<file path="src/rtl/jy_pkg.sv">
// rtl/jy_pkg.sv - shared register offsets, tick-source and direction encodings for jy_irq_counter
package jy_pkg;

  localparam logic [2:0] OFF_ENABLE    = 3'd0;
  localparam logic [2:0] OFF_MODE      = 3'd1;
  localparam logic [2:0] OFF_DISABLE   = 3'd2;
  localparam logic [2:0] OFF_ENABLE_ON = 3'd3;
  localparam logic [2:0] OFF_PRESCALER = 3'd4;
  localparam logic [2:0] OFF_COUNTER   = 3'd5;
  localparam logic [2:0] OFF_XOR       = 3'd6;

  typedef enum logic [1:0] {
    SRC_M2  = 2'b00,
    SRC_A12 = 2'b01,
    SRC_RD  = 2'b10,
    SRC_CPU = 2'b11
  } tick_src_e;

  typedef enum logic [1:0] {
    DIR_HALT = 2'b00,
    DIR_UP   = 2'b01,
    DIR_DOWN = 2'b10,
    DIR_HOLD = 2'b11
  } dir_e;

  // Mode bits 5:3 have no function, so only the meaningful fields are kept.
  typedef struct packed {
    dir_e      dir;
    logic      narrow;
    tick_src_e src;
  } mode_t;

  function automatic logic [7:0] load_xform(input logic [7:0] d, input logic [7:0] xorv,
                                            input logic up);
    return d ^ xorv ^ {8{up}};
  endfunction

endpackage

</file>
<file path="src/rtl/edge_sync.sv">
// rtl/edge_sync.sv - 2-flop synchroniser with rise or fall strobe, optional minimum-low qualifier
module edge_sync #(
  parameter bit          FALL    = 1'b0,
  parameter int unsigned LOW_MIN = 0
) (
  input  logic i_clk,
  input  logic i_rst_n,
  input  logic i_async,
  output logic o_edge
);

  logic r_meta;
  logic r_sync;
  logic r_prev;
  logic w_raw;
  logic w_qual;

  always_ff @(posedge i_clk or negedge i_rst_n) begin
    if (!i_rst_n) begin
      r_meta <= 1'b0;
      r_sync <= 1'b0;
      r_prev <= 1'b0;
    end else begin
      r_meta <= i_async;
      r_sync <= r_meta;
      r_prev <= r_sync;
    end
  end

  assign w_raw = FALL ? (r_prev & ~r_sync) : (r_sync & ~r_prev);

  generate
    if (LOW_MIN == 0) begin : g_nofilt
      assign w_qual = 1'b1;
    end else begin : g_filt
      localparam int unsigned LW = $clog2(LOW_MIN + 1);
      logic [LW-1:0] r_low;

      // Saturating run length of synchronised-low cycles; it holds the count for the rise cycle.
      always_ff @(posedge i_clk or negedge i_rst_n) begin
        if (!i_rst_n) begin
          r_low <= '0;
        end else if (r_sync) begin
          r_low <= '0;
        end else if (r_low != LW'(LOW_MIN)) begin
          r_low <= r_low + 1'b1;
        end
      end

      assign w_qual = (r_low == LW'(LOW_MIN));
    end
  endgenerate

  assign o_edge = w_raw & w_qual;

endmodule

</file>
<file path="src/rtl/jy_irq_counter.sv">
// rtl/jy_irq_counter.sv - cartridge IRQ prescaler/counter with selectable tick source and direction
module jy_irq_counter
  import jy_pkg::*;
#(
  parameter int unsigned A12_LOW_MIN = 3
) (
  input  logic        m2,
  input  logic        rst_n,
  input  logic        wr_en,
  input  logic [2:0]  wr_addr,
  input  logic [7:0]  wr_data,
  input  logic        ppu_a12,
  input  logic        ppu_rd_n,
  input  logic        cpu_wr_evt,
  output logic        irq_n,
  output logic [15:0] dbg_count
);

  logic       r_enable;
  logic       r_pending;
  logic       r_irq_n;
  mode_t      r_mode;
  logic [7:0] r_xorv;
  logic [7:0] r_pre;
  logic [7:0] r_cnt;

  logic       w_a12_rise;
  logic       w_rd_fall;
  logic       w_up;
  logic       w_down;
  logic       w_tick_raw;
  logic       w_load;
  logic       w_tick;
  logic [7:0] w_pmax;
  logic [7:0] w_pfield;
  logic [7:0] w_pnext_f;
  logic [7:0] w_pnext;
  logic [7:0] w_cnext;
  logic       w_pwrap;
  logic       w_cwrap;
  logic       w_clear;
  logic       w_pend_nxt;
  logic [7:0] w_load_val;

  edge_sync #(.FALL(1'b0), .LOW_MIN(A12_LOW_MIN)) u_a12_sync (
    .i_clk   (m2),
    .i_rst_n (rst_n),
    .i_async (ppu_a12),
    .o_edge  (w_a12_rise)
  );

  edge_sync #(.FALL(1'b1), .LOW_MIN(0)) u_rd_sync (
    .i_clk   (m2),
    .i_rst_n (rst_n),
    .i_async (ppu_rd_n),
    .o_edge  (w_rd_fall)
  );

  always_comb begin
    w_up       = (r_mode.dir == DIR_UP);
    w_down     = (r_mode.dir == DIR_DOWN);
    w_tick_raw = 1'b0;
    case (r_mode.src)
      SRC_M2:  w_tick_raw = 1'b1;
      SRC_A12: w_tick_raw = w_a12_rise;
      SRC_RD:  w_tick_raw = w_rd_fall;
      default: w_tick_raw = cpu_wr_evt;
    endcase
    // A direct load of prescaler or counter swallows a simultaneous tick.
    w_load = wr_en && ((wr_addr == OFF_PRESCALER) || (wr_addr == OFF_COUNTER));
    w_tick = w_tick_raw && (w_up || w_down) && !w_load;

    w_pmax   = r_mode.narrow ? 8'h07 : 8'hFF;
    w_pfield = r_mode.narrow ? {5'b00000, r_pre[2:0]} : r_pre;
    w_cnext  = r_cnt;
    w_cwrap  = 1'b0;
    if (w_up) begin
      w_pwrap   = (w_pfield == w_pmax);
      w_pnext_f = w_pwrap ? 8'h00 : (w_pfield + 8'd1);
      if (w_pwrap) begin
        w_cwrap = (r_cnt == 8'hFF);
        w_cnext = r_cnt + 8'd1;
      end
    end else begin
      w_pwrap   = (w_pfield == 8'h00);
      w_pnext_f = w_pwrap ? w_pmax : (w_pfield - 8'd1);
      if (w_pwrap) begin
        w_cwrap = (r_cnt == 8'h00);
        w_cnext = r_cnt - 8'd1;
      end
    end
    w_pnext = r_mode.narrow ? {r_pre[7:3], w_pnext_f[2:0]} : w_pnext_f;

    w_clear    = wr_en && ((wr_addr == OFF_DISABLE) || ((wr_addr == OFF_ENABLE) && !wr_data[0]));
    w_pend_nxt = !w_clear && (r_pending || (w_tick && w_cwrap && r_enable));
    w_load_val = load_xform(wr_data, r_xorv, w_up);
  end

  always_ff @(posedge m2 or negedge rst_n) begin
    if (!rst_n) begin
      r_enable  <= 1'b0;
      r_pending <= 1'b0;
      r_irq_n   <= 1'b1;
      r_mode    <= '0;
      r_xorv    <= 8'h00;
      r_pre     <= 8'h00;
      r_cnt     <= 8'h00;
    end else begin
      r_pending <= w_pend_nxt;
      r_irq_n   <= ~w_pend_nxt;
      if (w_tick) begin
        r_pre <= w_pnext;
        r_cnt <= w_cnext;
      end
      if (wr_en) begin
        case (wr_addr)
          OFF_ENABLE:    r_enable <= wr_data[0];
          OFF_MODE:      r_mode   <= '{dir:    dir_e'(wr_data[7:6]),
                                       narrow: wr_data[2],
                                       src:    tick_src_e'(wr_data[1:0])};
          OFF_DISABLE:   r_enable <= 1'b0;
          OFF_ENABLE_ON: r_enable <= 1'b1;
          OFF_PRESCALER: r_pre    <= w_load_val;
          OFF_COUNTER:   r_cnt    <= w_load_val;
          OFF_XOR:       r_xorv   <= wr_data;
          default:       ;
        endcase
      end
    end
  end

  assign irq_n     = r_irq_n;
  assign dbg_count = {r_cnt, r_pre};

endmodule

</file>
<file path="config.mk">
export PLATFORM = ihp-sg13g2
export DESIGN_NAME = jy_irq_counter
export DESIGN_NICKNAME = d
export VERILOG_FILES = /design/src/rtl/jy_pkg.sv /design/src/rtl/edge_sync.sv /design/src/rtl/jy_irq_counter.sv
export SDC_FILE = /design/constraint.sdc
export NUM_CORES = 1
export LEC_CHECK = 0
export BUFFER_PORTS_ARGS = -buffer_cell sg13g2_buf_4
export CAP_MARGIN = 20
export CORE_AREA = 22 22 129 132
export CTS_CLUSTER_DIAMETER = 40
export DETAILED_ROUTE_END_ITERATION = 16
export DIE_AREA = 0 0 151 154
export PLACE_DENSITY_LB_ADDON = 0.3
export SLEW_MARGIN = 20
export SYNTH_ARGS = -nofsm -noshare
export SYNTH_HDL_FRONTEND = slang
export SYNTH_SLANG_ARGS = --single-unit
</file>
<file path="constraint.sdc">
create_clock -name m2 -period 1.95 [get_ports m2]
set_clock_uncertainty 0.15 [all_clocks]
set_input_delay 0.585 -clock m2 [delete_from_list [all_inputs] [get_ports m2]]
set_output_delay 0.585 -clock m2 [all_outputs]
set_load 0.05 [all_outputs]
</file>
<file path="ihp-sg13g2_excerpts/config.mk">
# Excerpt of ihp-sg13g2/config.mk
# The design's config.mk overrides what is set with ?=.
export DONT_USE_CELLS += \
sg13g2_lgcp_1 \
sg13g2_sighold \
sg13g2_slgcp_1 \
sg13g2_dfrbp_2
export IO_PLACER_V ?= Metal2
export IO_PLACER_H ?= Metal3
export MIN_ROUTING_LAYER    ?= Metal2
export MAX_ROUTING_LAYER    ?= Metal5
</file>
<file path="ihp-sg13g2_excerpts/tech.lef">
# Excerpt of ihp-sg13g2/lef/sg13g2_tech.lef
LAYER Metal2
  TYPE ROUTING ;
  DIRECTION VERTICAL ;
  PITCH 0.48 ;
  WIDTH 0.20 ;
END Metal2
LAYER Metal3
  TYPE ROUTING ;
  DIRECTION HORIZONTAL ;
  PITCH 0.42 ;
  WIDTH 0.20 ;
END Metal3
LAYER Metal4
  TYPE ROUTING ;
  DIRECTION VERTICAL ;
  PITCH 0.48 ;
  WIDTH 0.20 ;
END Metal4
LAYER Metal5
  TYPE ROUTING ;
  DIRECTION HORIZONTAL ;
  PITCH 0.42 ;
  WIDTH 0.20 ;
END Metal5
# Excerpt of ihp-sg13g2/lef/sg13g2_stdcell.lef
SITE CoreSite
  CLASS CORE ;
  SIZE 0.48 BY 3.78 ;
END CoreSite
</file>
<file path="ihp-sg13g2_excerpts/setRC.tcl">
# Excerpt of ihp-sg13g2/setRC.tcl
# Resistance in kohm and capacitance in pF, per um of wire. Final timing uses extracted values instead.
set_layer_rc -layer Metal2 -resistance 2.53519E-03 -capacitance 1.69121E-04
set_layer_rc -layer Metal3 -resistance 1.54329E-03 -capacitance 1.82832E-04
set_layer_rc -layer Metal4 -resistance 6.31424E-04 -capacitance 1.66454E-04
set_layer_rc -layer Metal5 -resistance 6.84051E-04 -capacitance 8.57431E-05
set_wire_rc -signal -resistance 2.07259E-03 -capacitance 1.73072E-04
set_wire_rc -clock -resistance 2.48603E-03 -capacitance 1.44812E-04
</file>
<file path="ihp-sg13g2_excerpts/cells.lib">
/* Excerpt of the cell library that the flow read, with its values unchanged. Cells: for some kinds
   of gate, the type with the most total area after synthesis of the first run. It also covers part
   of the worst setup path after synthesis of the first run. Some of that path's arcs have their
   delay table, in full. Of an arc's conditions, only those that set its delay on the path are kept.
   The other tables are samples, cut to their first index points. Everything else is left out. */
/* ihp-sg13g2/lib/sg13g2_stdcell_typ_1p20V_25C.lib */
library (sg13g2_stdcell_typ_1p20V_25C) {
  delay_model : table_lookup;
  capacitive_load_unit (1,pf);
  leakage_power_unit : "1pW";
  time_unit : "1ns";
  voltage_unit : "1V";
  nom_temperature : 25;
  nom_voltage : 1.2;
  operating_conditions (sg13g2_stdcell_typ_1p20V_25C) {
    process : 1;
    temperature : 25;
    voltage : 1.2;
  }
  lu_table_template (TIMING_DELAY_7x7ds1) {
    variable_1 : input_net_transition;
    variable_2 : total_output_net_capacitance;
  }
  power_lut_template (passive_POWER_7x1ds1) {
    variable_1 : input_transition_time;
  }
  cell (sg13g2_a221oi_1) {
    area : 14.5152;
    pin (Y) {
      direction : "output";
      function : "!((A1*A2)+(B1*B2)+C1)";
      timing () {
        related_pin : "C1";
        timing_sense : negative_unate;
        timing_type : combinational;
        when : "(!A1 * !A2 * B1 * !B2)";
        cell_rise (TIMING_DELAY_7x7ds1) {
          index_1 ("0.0186, 0.0966, 0.174, 0.3294, 0.6408, 1.263, 2.5074");
          index_2 ("0.001, 0.0234, 0.039, 0.0648, 0.108, 0.18, 0.3");
          values ( \
            "0.0608354, 0.227885, 0.341697, 0.529318, 0.843513, 1.36626, 2.23792", \
            "0.0892334, 0.26018, 0.37449, 0.563122, 0.87719, 1.40026, 2.27207", \
            "0.109292, 0.292247, 0.406441, 0.594483, 0.909389, 1.43285, 2.30499", \
            "0.137198, 0.353747, 0.473468, 0.66322, 0.977477, 1.50082, 2.3732", \
            "0.175883, 0.451569, 0.591102, 0.796462, 1.11776, 1.64131, 2.51338", \
            "0.228116, 0.588272, 0.763505, 1.01112, 1.37087, 1.91693, 2.78838", \
            "0.29925, 0.771963, 1.00366, 1.3207, 1.76815, 2.39893, 3.33436" \
          );
        }
      }
    }
    pin (A1) {
      direction : "input";
      capacitance : 0.00296655;
      rise_capacitance : 0.00294125;
      fall_capacitance : 0.00299185;
    }
    pin (A2) {
      direction : "input";
      capacitance : 0.00300247;
      rise_capacitance : 0.00305076;
      fall_capacitance : 0.00295419;
    }
    pin (B1) {
      direction : "input";
      capacitance : 0.00292453;
      rise_capacitance : 0.00291621;
      fall_capacitance : 0.00293285;
    }
    pin (B2) {
      direction : "input";
      capacitance : 0.00302059;
      rise_capacitance : 0.00308525;
      fall_capacitance : 0.00295594;
    }
    pin (C1) {
      direction : "input";
      capacitance : 0.0028559;
      rise_capacitance : 0.00293337;
      fall_capacitance : 0.00277843;
    }
  }
  cell (sg13g2_buf_2) {
    area : 9.072;
    pin (X) {
      direction : "output";
      function : "A";
      timing () {
        related_pin : "A";
        timing_sense : positive_unate;
        timing_type : combinational;
        cell_rise (TIMING_DELAY_7x7ds1) {
          index_1 ("0.0186, 0.0966, 0.174, 0.3294, 0.6408, 1.263, 2.5074");
          index_2 ("0.001, 0.0468, 0.078, 0.1296, 0.216, 0.36, 0.6");
          values ( \
            "0.0560683, 0.126202, 0.169967, 0.241918, 0.362315, 0.562233, 0.895548", \
            "0.0935084, 0.164723, 0.20844, 0.280341, 0.400506, 0.601202, 0.934418", \
            "0.117733, 0.190429, 0.234213, 0.306203, 0.42641, 0.626761, 0.960431", \
            "0.152792, 0.229717, 0.272788, 0.344359, 0.46425, 0.664215, 0.997503", \
            "0.200937, 0.287749, 0.330368, 0.401223, 0.520785, 0.719891, 1.05289", \
            "0.26609, 0.368462, 0.411913, 0.48229, 0.601108, 0.800279, 1.13212", \
            "0.354724, 0.48041, 0.528316, 0.600564, 0.719995, 0.917843, 1.24889" \
          );
        }
      }
    }
    pin (A) {
      direction : "input";
      capacitance : 0.00261926;
      rise_capacitance : 0.002663;
      fall_capacitance : 0.00257552;
    }
  }
  cell (sg13g2_dfrbpq_1) {
    area : 48.9888;
    cell_leakage_power : 510.516;
    pin (Q) {
      direction : "output";
      function : "IQ";
    }
    pin (CLK) {
      direction : "input";
      capacitance : 0.00276968;
      rise_capacitance : 0.00296935;
      fall_capacitance : 0.00253673;
      internal_power () {
        rise_power (passive_POWER_7x1ds1) {
          index_1 ("0.0186, 0.0966");
          values ( \
            "0.0110468, 0.0106605" \
          );
        }
      }
    }
    pin (D) {
      direction : "input";
      capacitance : 0.00141962;
      rise_capacitance : 0.00140953;
      fall_capacitance : 0.00142972;
    }
    pin (RESET_B) {
      direction : "input";
      capacitance : 0.00508666;
      rise_capacitance : 0.00509659;
      fall_capacitance : 0.00507838;
    }
    ff (IQ,IQN) {
      clear : "RESET_B'";
      clocked_on : "CLK";
      next_state : "D";
    }
  }
  cell (sg13g2_mux2_1) {
    area : 18.144;
    cell_leakage_power : 246.339;
    pin (X) {
      direction : "output";
      function : "(!S*A0)+(S*A1)";
    }
    pin (A0) {
      direction : "input";
      capacitance : 0.00278055;
      rise_capacitance : 0.00282301;
      fall_capacitance : 0.00273808;
    }
    pin (A1) {
      direction : "input";
      capacitance : 0.00288461;
      rise_capacitance : 0.0029269;
      fall_capacitance : 0.00284232;
    }
    pin (S) {
      direction : "input";
      capacitance : 0.00505031;
      rise_capacitance : 0.00509659;
      fall_capacitance : 0.00500403;
    }
  }
  cell (sg13g2_nor2_1) {
    area : 7.2576;
    cell_leakage_power : 82.9235;
    pin (Y) {
      direction : "output";
      function : "!(A+B)";
    }
    pin (A) {
      direction : "input";
      capacitance : 0.00304068;
      rise_capacitance : 0.00301218;
      fall_capacitance : 0.00306918;
    }
    pin (B) {
      direction : "input";
      capacitance : 0.00291906;
      rise_capacitance : 0.00299277;
      fall_capacitance : 0.00284534;
    }
  }
  cell (sg13g2_o21ai_1) {
    area : 9.072;
    cell_leakage_power : 126.64;
    pin (Y) {
      direction : "output";
      function : "!((A1+A2)*B1)";
    }
    pin (A1) {
      direction : "input";
      capacitance : 0.00337155;
      rise_capacitance : 0.00346418;
      fall_capacitance : 0.00327892;
    }
    pin (A2) {
      direction : "input";
      capacitance : 0.0033406;
      rise_capacitance : 0.00352754;
      fall_capacitance : 0.00315366;
    }
    pin (B1) {
      direction : "input";
      capacitance : 0.00320963;
      rise_capacitance : 0.00329962;
      fall_capacitance : 0.00311964;
    }
  }
  cell (sg13g2_or3_1) {
    area : 12.7008;
    pin (X) {
      direction : "output";
      function : "(A+B+C)";
      timing () {
        related_pin : "A";
        timing_sense : positive_unate;
        timing_type : combinational;
        cell_rise (TIMING_DELAY_7x7ds1) {
          index_1 ("0.0186, 0.0966, 0.174, 0.3294, 0.6408, 1.263, 2.5074");
          index_2 ("0.001, 0.0234, 0.039, 0.0648, 0.108, 0.18, 0.3");
          values ( \
            "0.0645564, 0.132197, 0.175907, 0.247575, 0.367481, 0.566365, 0.897842", \
            "0.105442, 0.173477, 0.217147, 0.288899, 0.408647, 0.608101, 0.939378", \
            "0.133239, 0.202366, 0.245998, 0.317735, 0.437532, 0.636829, 0.968314", \
            "0.174046, 0.245745, 0.289029, 0.360503, 0.480099, 0.67908, 1.01067", \
            "0.231771, 0.310101, 0.353214, 0.424589, 0.543907, 0.742666, 1.07424", \
            "0.308918, 0.400592, 0.444142, 0.51498, 0.633435, 0.831727, 1.16281", \
            "0.411124, 0.523262, 0.569597, 0.641246, 0.760746, 0.959053, 1.28954" \
          );
        }
      }
    }
    pin (A) {
      direction : "input";
      capacitance : 0.00259423;
      rise_capacitance : 0.00260481;
      fall_capacitance : 0.00258366;
    }
    pin (B) {
      direction : "input";
      capacitance : 0.00252763;
      rise_capacitance : 0.00256438;
      fall_capacitance : 0.00249088;
    }
    pin (C) {
      direction : "input";
      capacitance : 0.00240308;
      rise_capacitance : 0.00249939;
      fall_capacitance : 0.00230678;
    }
  }
  cell (sg13g2_xnor2_1) {
    area : 14.5152;
    cell_leakage_power : 194.767;
    pin (Y) {
      direction : "output";
      function : "!(A^B)";
    }
    pin (A) {
      direction : "input";
      capacitance : 0.00562179;
      rise_capacitance : 0.00565498;
      fall_capacitance : 0.0055886;
    }
    pin (B) {
      direction : "input";
      capacitance : 0.00508831;
      rise_capacitance : 0.00510961;
      fall_capacitance : 0.00506701;
    }
  }
}
</file>
# Cells and area after synthesis of the first run, for the excerpt's cell types
[synth_cell_usage]
columns = ["cell", "n", "total_area_um2"]
rows = [
  ["dfrbpq_1", 40, 1959.6],
  ["mux2_1", 19, 344.7],
  ["xnor2_1", 16, 232.2],
  ["o21ai_1", 17, 154.2],
  ["nor2_1", 20, 145.2],
  ["a221oi_1", 4, 58.1],
  ["or3_1", 4, 50.8],
  ["buf_2", 3, 27.2],
  ["other types (22)", 115, 1115.6],
  ["all cells", 238, 4087.6],
]

# Worst setup path after synthesis of the first run, arc by arc
# No wires, ideal clock.
[synth_launch]
path_type = "input-to-reg"
port_arrival_ns = 0.5850
[synth_arcs]
columns = ["cell", "arc", "edge_in_out", "input_slew_ns", "load_pF", "cell_delay_ns"]
rows = [
  ["nand2_1", "B to Y", "rise to fall", 0.0000, 0.0173, 0.0948],
  ["o21ai_1", "A2 to Y", "fall to rise", 0.1055, 0.0113, 0.1663],
  ["or3_1", "A to X", "rise to rise", 0.1537, 0.0027, 0.1311],
  ["buf_2", "A to X", "rise to rise", 0.0295, 0.0174, 0.0865],
  ["buf_2", "A to X", "rise to rise", 0.0473, 0.0296, 0.1138],
  ["nor2_1", "B to Y", "rise to fall", 0.0711, 0.0028, 0.0419],
  ["mux2_1", "A1 to X", "fall to fall", 0.0613, 0.0028, 0.1203],
  ["a221oi_1", "C1 to Y", "fall to rise", 0.0355, 0.0014, 0.0701],
]
[synth_capture]
arrival_ns = 1.4098
t_required_ns = 1.6612
path_slack_ns = 0.2515

==> results of run 1 <==
## kinds of logic after synthesis
kind of cell	Yosys count	share of synthesized area, %
AOI/OAI and AO/OA	40	9.85
DFF	40	47.9
muxes	19	8.43
and+or+nand+nor	98	22.4
buffers and inverters	17	2.84
xor gates and xnor gates	24	8.52
## stage by stage
step | area, um2 | power (uW) | std cells | utilization [%]
floorplan | 4090 | 2140 | 238 | -
CTS | 4820 | 2850 | 298 | 42.7
detailed placement | 4690 | 2500 | 289 | 41.6
global route | 4820 | 2970 | 298 | 42.7
finish | 4820 | 2830 | 298 | 42.7
global placement | 4690 | 2490 | 289 | 41.6
## worst paths after layout
kind	depth (start not counted)	endpoint	slack, ns
hold reg to reg	0	u_a12_sync.r_sync	0.05
setup / recovery	6	r_cnt[4]	0.40
max in group asynchronous	3	r_xorv[2]	0.79
setup reg to reg	6	r_cnt[4]	0.40
hold / removal	0	u_a12_sync.r_sync	0.05
min in group asynchronous	1	r_pre[2]	0.41
## power groups by stage
stage | registers (uW) | logic (uW) | clock network (uW)
2_1_floorplan | 1690 | 451 | 0
3_3_place_gp | 1520 | 966 | 0
3_5_place_dp | 1530 | 976 | 0
4_1_cts | 1510 | 980 | 360
5_1_grt | 1540 | 1050 | 391
6_report | 1510 | 968 | 350
## state kept, by name (all words and copies together), names as in the netlist
signal	cells
irq_n	1
r_cnt	8
r_enable	1
r_mode	5
r_pending	1
r_pre	8
r_xorv	8
u_a12_sync.g_filt.r_low	2
u_a12_sync.r_meta	1
u_a12_sync.r_prev	1
u_a12_sync.r_sync	1
u_rd_sync.r_meta	1
u_rd_sync.r_prev	1
u_rd_sync.r_sync	1
## final cells by class
type | instances | share of cell area [%]
Sequential cell | 40 | 40.6
Multi-Input combinational cell | 181 | 41.7
Clock buffer | 9 | 2.71
Inverter | 11 | 1.24
Timing Repair Buffer | 57 | 13.7
## routing by layer
| layer | vias to the layer above | GRT usage, % | routed length, um |
|---|---|---|---|
| Metal1 | 989 | - | - |
| Metal2 | 839 | 12.4 | 4240 |
| Metal3 | 41 | 8.22 | 3700 |
| Metal4 | 0 | 0 | 190 |
| Metal5 | - | 0 | 0 |
## placed cells by master (no fill, tap or decap), drive strengths merged, types with 4 or more instances in the layout
cell    instances
a21oi          12
a221oi          4
a22oi           7
and2            8
and3            4
buf            66
dfrbpq         40
inv            11
mux2           19
nand2          18
nand2b          6
nand3           6
nor2           20
nor2b           6
nor3           13
nor4            6
o21ai          17
or3             4
xnor2          16
xor2            8
==> impl_metrics.json, run 1 <==
{
  "syn_avg_cell_area_um2": 17.2,
  "clockBufferDepth": 2,
  "ys_types": 30,
  "grt_pass1_vias": 1925,
  "grt_pass1_wl_um": 12600,
  "finalWeightedCongestion": 0.490,
  "antenna_found_initial": 0,
  "core_um2": 11300,
  "end_kind": "flip-flop",
  "r2r-start": "r_mode[3]",
  "power.density_nw_per_um2": 587,
  "num_tap_cells": 0,
  "port_buffers": 33,
  "worstPathArrival_ns": 1.53,
  "period_needed_ns": 1.55,
  "critical_path.most_common_cell": "buf_1",
  "synth_common_cells": "dfrbpq_1, nor2_1, mux2_1",
  "ioPinCount": 34,
  "final_nets": 317,
  "track_usage_pct": 5.05,
  "maxSlewViolCount": 0,
  "cp.required_ns": 1.92,
  "synth_top_cell_area_share_pct": 47.9,
  "rsz0062_at_grt": "false",
  "path_clk_slew_ns": 0.04,
  "synth_area_leaders": "dfrbpq_1, mux2_1, xnor2_1",
  "p_seq_share_pct": 53.4,
  "crit_start": "r_mode[3]",
  "root_buffer": "buf_4",
  "grt_max_degree": 9,
  "cts_tree": "done",
  "setup_violations": 0,
  "wl_per_cell_um": 27.3,
  "cts_made_buffers": 9,
  "yosysMostFrequentCell": "dfrbpq_1",
  "postCtsSetupBuffers": 0,
  "antenna_cells": 0,
  "power.clock.fraction_pct": 12.4,
  "cpPeakStageDelay_ns": 0.25,
  "vias": 1869,
  "hold_buffers": 0,
  "dr.pass1.iters": 4,
  "synthCells": 238,
  "syn_nets": 255,
  "regArea_um2": 1960,
  "grt_overflow_total": 0,
  "yosys_register_bits": 40,
  "drv_fanout": 0,
  "synth_ff_type": "dfrbpq_1",
  "layout-drive-gt1-share_pct": 16.8,
  "fmax_ghz": 0.643,
  "htree_levels": 3,
  "yosys.area.top_type": "dfrbpq_1",
  "crit_path_start_kind": "flip-flop",
  "path_class": "reg -> reg",
  "fin_tns_setup_ns": 0,
  "cp_max_fo": 7,
  "p_leak_uw": 0.429,
  "p_sw_share_pct": 32.1,
  "p_comb_share_pct": 34.2,
  "cap_violations": 0,
  "hp-class": "reg -> reg",
  "fillers": 689,
  "final.setup.worst_slack_ns": 0.395,
  "ys_seq_area_share_pct": 47.9,
  "viasPerCell": 6.27,
  "clock_sinks": 40,
  "ys_warn_count": 1,
  "rows": 28,
  "drtAntennaViolNets": 0,
  "cts_resized": 0,
  "clk_latency_ns": 0.23,
  "drc": 0,
  "hold_start": "u_a12_sync.r_meta",
  "die_h_um": 154,
  "status": "finished clean",
  "drt_iter0_drc": 69,
  "dieWidth_um": 151,
  "dieArea_um2": 23300,
  "hold_viol": 0,
  "p_sw_uw": 907,
  "crit_chain": "nor2b_2 -> buf_1 -> buf_1 -> xnor2_1 -> a22oi_1 -> and2_1",
  "syn_to_final_growth_pct": 17.9,
  "period_share_pct": 79.7,
  "slew_headroom_pct": 85.8,
  "worstMarginPinSlew_ns": 0.356,
  "crit_family": "buffers and inverters",
  "dp_hpwl_um": 6520,
  "dp_slack_ns": 0.160,
  "synth_area_um2": 4090,
  "whs_ns": 0.0480,
  "path_buf_inv": 2,
  "multi_input_area_um2": 2010,
  "start_util_pct": 36.2,
  "power.internal_uw": 1920,
  "drt_wl_total_um": 8130,
  "vdd_ir_drop_max_v": 0.00442,
  "cp_slowest_cell": "xnor2_1"
}
Power figures use the tool's default switching activity.
==> run 2, diff against run 1 <==
clock period = 1.3 ns   (was 1.95 ns; I/O delays follow)
==> impl_metrics.json, run 2 (synthesis gave the netlist of run 1 again) <==
{
  "final_cell_mix": "buf_1, buf_4, dfrbpq_1",
  "layout-drive-gt1-share_pct": 30.7,
  "antenna_cells": 0,
  "final_common_cell": "buf_1",
  "final_nets": 378,
  "reg_top3": "r_cnt x8, r_pre x8, r_xorv x8",
  "drt_iter0_drc": 125,
  "end_kind": "flip-flop",
  "slew_headroom_pct": 89.6,
  "p_seq_share_pct": 48.2,
  "die_h_um": 154,
  "final.setup.worst_slack_ns": -0.102,
  "hold_buffers": 0,
  "num_tap_cells": 0,
  "viasPerCell": 5.81,
  "p_sw_uw": 1490,
  "fmax_ghz": 0.713,
  "power.internal_uw": 3160,
  "finalWeightedCongestion": 0.503,
  "status": "finished with violations",
  "grt_overflow_total": 0,
  "wl_per_cell_um": 24.0,
  "power.clock.fraction_pct": 12.9,
  "vdd_ir_drop_max_v": 0.0143,
  "violations": "negative setup slack",
  "track_usage_pct": 5.10,
  "p_leak_uw": 0.392,
  "path_buf_inv": 13,
  "grt_use_metal4_pct": 0.197,
  "crit_family": "buffers and inverters",
  "clk_latency_ns": 0.22,
  "dr.pass1.iters": 4,
  "cpPeakStageDelay_ns": 0.18,
  "path_clk_slew_ns": 0.04,
  "setup_violations": 17,
  "dieArea_um2": 23300,
  "utilization_pct": 49.6,
  "hold_start": "u_rd_sync.r_meta",
  "ioPinCount": 34,
  "rr_endpoint": "u_a12_sync.g_filt.r_low[1]",
  "r2r_slack_ns": -0.10,
  "root_buffer": "buf_4",
  "antenna_found_initial": 0,
  "path_class": "reg -> reg",
  "worstPathArrival_ns": 1.36,
  "drt_wl_total_um": 8770,
  "grt_pass1_vias": 2123,
  "grt_busiest_layer": "Metal2",
  "grt_max_degree": 9,
  "r2r_cells": 14,
  "rows": 28,
  "p_sw_share_pct": 32.0,
  "cp_max_fo": 3,
  "clock_sinks": 40,
  "fin_tns_setup_ns": -0.864,
  "start_util_pct": 36.2,
  "hold_viol": 0,
  "holdPathStages": 0,
  "use_metal3_pct": 8.67,
  "cts_tree": "done",
  "crit_chain": "buf_1 -> buf_1 -> buf_1 -> buf_1 -> buf_1 -> buf_1 -> buf_1 -> buf_1 -> buf_1 -> buf_1 -> buf_1 -> buf_1 -> buf_2 -> a21oi_1",
  "clockBufferDepth": 2,
  "power.density_nw_per_um2": 831,
  "grt_pass1_wl_um": 13000,
  "cp_slowest_cell": "dfrbpq_1",
  "r2r-start": "u_a12_sync.r_sync",
  "drc": 0,
  "dieWidth_um": 151,
  "htree_levels": 3,
  "period_needed_ns": 1.40,
  "drtAntennaViolNets": 0,
  "period_share_pct": 108,
  "critical_path.most_common_cell": "buf_1",
  "rsz0062_at_grt": "true",
  "syn_to_final_growth_pct": 36.8,
  "port_buffers": 33,
  "crit_path_start_kind": "flip-flop",
  "cp.required_ns": 1.25,
  "hold_end": "u_rd_sync.r_sync",
  "maxSlewViolCount": 0,
  "dp_hpwl_um": 6710,
  "cap_violations": 0,
  "drv_fanout": 0,
  "p_comb_share_pct": 38.8,
  "vias": 2120,
  "worstMarginPinSlew_ns": 0.260,
  "grtUsagemetal2_pct": 11.9,
  "cts_made_buffers": 9,
  "core_um2": 11300,
  "hp-class": "reg -> reg"
}
run 2: cell count changes in the layout (fill, tap and decap cells not counted), moves of 5 or more:
cell | previous run | this run
buf_1 | 21 | 60
buf_2 | 3 | 24
buf_8 | 0 | 5
dfrbpq_1 | 40 | 27
dfrbpq_2 | 0 | 13
nor3_1 | 12 | 5
nor3_2 | 1 | 8
run 2: through the flow:
step / hold WS (ns) / power [uW] / cell area, um2 / cells / worst slack [ns]
3_3_place_gp: 0.0337 / 3910 / 5110 / 330 / -0.200
4_1_cts: 0.0465 / 4590 / 5400 / 350 / -0.0699
6_report: 0.0465 / 4650 / 5590 / 365 / -0.102
3_5_place_dp: 0.0342 / 3930 / 5110 / 330 / -0.226
5_1_grt: 0.0518 / 4880 / 5590 / 365 / -0.192
2_1_floorplan: 0.0336 / 3340 / 4210 / 238 / -0.101
run 2: cell type report:
cell class	count	area, um2
clock buffers	15	174
repair buffers	118	1240
multi-input cells	181	2140
flip-flops and latches	40	1980
fillers	656	5690
inverters	11	59.9
run 2: how the worst max path moves through the flow:
stage,end,slack [ns],startpoint,cells after the start
detailed placement,r_cnt[4],-0.23,wr_en,7
floorplan,r_cnt[3],-0.10,wr_en,8
CTS,irq_n,-0.07,r_mode[3],8
global route,u_a12_sync.g_filt.r_low[1],-0.19,u_a12_sync.r_sync,14
finish,u_a12_sync.g_filt.r_low[1],-0.10,u_a12_sync.r_sync,14
global placement,r_cnt[4],-0.20,wr_en,7
run 2: routing by layer:
metal / up-vias / wire (um)
Metal5: - / 0
Metal4: 0 / 231
Metal3: 34 / 4040
Metal2: 968 / 4510
Metal1: 1118 / -
run 2: what timing repair did:
| action | in CTS | in global routing |
|---|---|---|
| pin swaps | 14 | 10 |
| setup buffers | 5 | 15 |
| resized for setup | 15 | 16 |
| endpoints found under the setup margin | 19 | 20 |
run 2: power by group through the flow:
stage	registers (uW)	clock network, uW	logic [uW]
global placement	2240	0	1670
CTS	2240	614	1740
detailed placement	2250	0	1680
global route	2270	663	1950
floorplan	2570	0	762
finish	2240	602	1800
==> run 3, diff against run 2 <==
CORE_AREA = 22 22 149 114   (was 22 22 129 132)
DIE_AREA = 0 0 171 136   (was 0 0 151 154)
clock period = 1.7 ns   (was 1.3 ns; I/O delays follow)
==> impl_metrics.json, run 3 (synthesis gave the netlist of run 1 again) <==
{
  "syn_to_final_growth_pct": 19.3,
  "viasPerCell": 6.18,
  "slew_headroom_pct": 85.4,
  "period_share_pct": 93.9,
  "wl_per_cell_um": 27.5,
  "layout-drive-gt1-share_pct": 17.3,
  "path_clk_slew_ns": 0.04,
  "grt_pass1_vias": 2024,
  "fmax_ghz": 0.626,
  "num_tap_cells": 0,
  "vdd_ir_drop_max_v": 0.0126,
  "grt_pass1_wl_um": 13000,
  "clockBufferDepth": 2,
  "period_needed_ns": 1.60,
  "cp_max_fo": 7,
  "core_um2": 11500,
  "track_usage_pct": 5.17,
  "hold_end": "u_rd_sync.r_sync",
  "crit_path_start_kind": "flip-flop",
  "hold_buffers": 0,
  "drt_iter0_drc": 76,
  "dieWidth_um": 171,
  "setup_violations": 0,
  "drc": 0,
  "cp.required_ns": 1.63,
  "ioPinCount": 34,
  "r2r_cells": 6,
  "hp-class": "reg -> reg",
  "dp_hpwl_um": 6540,
  "reg_top3": "r_cnt x8, r_pre x8, r_xorv x8",
  "cap_violations": 0,
  "fillers": 721,
  "status": "finished clean",
  "rsz0062_at_grt": "false",
  "vias": 1861,
  "port_buffers": 33,
  "dr.pass1.iters": 4,
  "worstMarginPinSlew_ns": 0.367,
  "antenna_found_initial": 0,
  "cts_tree": "done",
  "final_cell_mix": "buf_4, dfrbpq_1, buf_1",
  "path_class": "reg -> reg",
  "r2r-start": "r_mode[3]",
  "drt_wl_total_um": 8270,
  "drv_fanout": 0,
  "dp_slack_ns": -0.0204,
  "rr_endpoint": "r_cnt[5]",
  "rows": 24,
  "power.density_nw_per_um2": 675,
  "grt_max_degree": 9,
  "root_buffer": "buf_4",
  "final_nets": 320,
  "clk_latency_ns": 0.23,
  "worstPathArrival_ns": 1.53,
  "final.setup.worst_slack_ns": 0.103,
  "final_common_cell": "buf_4",
  "antenna_cells": 0,
  "htree_levels": 3,
  "holdPathStages": 0,
  "grt_overflow_total": 0,
  "finalPower_uw": 3290,
  "dieArea_um2": 23300,
  "r2r_slack_ns": 0.10,
  "regArea_um2": 1960,
  "clock_sinks": 40,
  "multi_input_area_um2": 2010,
  "maxSlewViolCount": 0,
  "finalWeightedCongestion": 0.482,
  "hold_viol": 0,
  "cts_made_buffers": 9,
  "start_util_pct": 35.6,
  "end_kind": "flip-flop",
  "die_h_um": 136,
  "drtAntennaViolNets": 0,
  "cts_resized": 0,
  "hold_start": "u_rd_sync.r_meta",
  "postCtsSetupBuffers": 0,
  "p_leak_uw": 0.436
}
## run 3: power breakdown
part,internal (uW),switching [uW]
sequential,1560,177
clock,194,211
combinational,473,677
## run 3: metrics by stage
stage | hold WS (ns) | TNS, ns | util, % | cells | cell area, um2
final | 0.0445 | 0 | 42.4 | 301 | 4880
after global routing | 0.0514 | 0 | 42.4 | 301 | 4880
after CTS | 0.0453 | 0 | 42.4 | 301 | 4880
after detailed placement | 0.0342 | -0.0334 | 41.3 | 292 | 4740
after global placement | 0.0336 | 0 | 41.3 | 292 | 4740
after floorplan | 0.0336 | 0 | - | 238 | 4090
## run 3: worst max-delay path, stage by stage, from the launching register on
cell	delay, ns
dfrbpq_1	0.21
nor2b_2	0.20
nand4_1	0.28
nor4_2	0.22
a21oi_1	0.14
mux2_1	0.15
a221oi_1	0.10
## run 3: area by class of cell
| class | count | share of cell area [%] |
|---|---|---|
| inverter | 11 | 1.23 |
| multi-input combinational | 181 | 41.3 |
| sequential | 40 | 40.2 |
| clock buffer | 9 | 2.68 |
| timing repair buffer | 60 | 14.6 |
## run 3: worst max path at each step
stage	slack (ns)	from	endpoint
global placement	0.02	wr_addr[2]	r_pre[5]
CTS	0.15	r_mode[3]	r_cnt[6]
global route	0.04	r_mode[3]	r_cnt[6]
floorplan	0.08	wr_addr[2]	r_cnt[3]
detailed placement	-0.02	wr_addr[2]	r_pre[5]
finish	0.10	r_mode[3]	r_cnt[5]
## run 3: layer usage
metal	vias to the layer above	wire, um	GRT usage (%)
Metal1	993	-	-
Metal2	854	3970	11.3
Metal3	14	4250	9.53
Metal4	0	55	0
Metal5	-	0	0
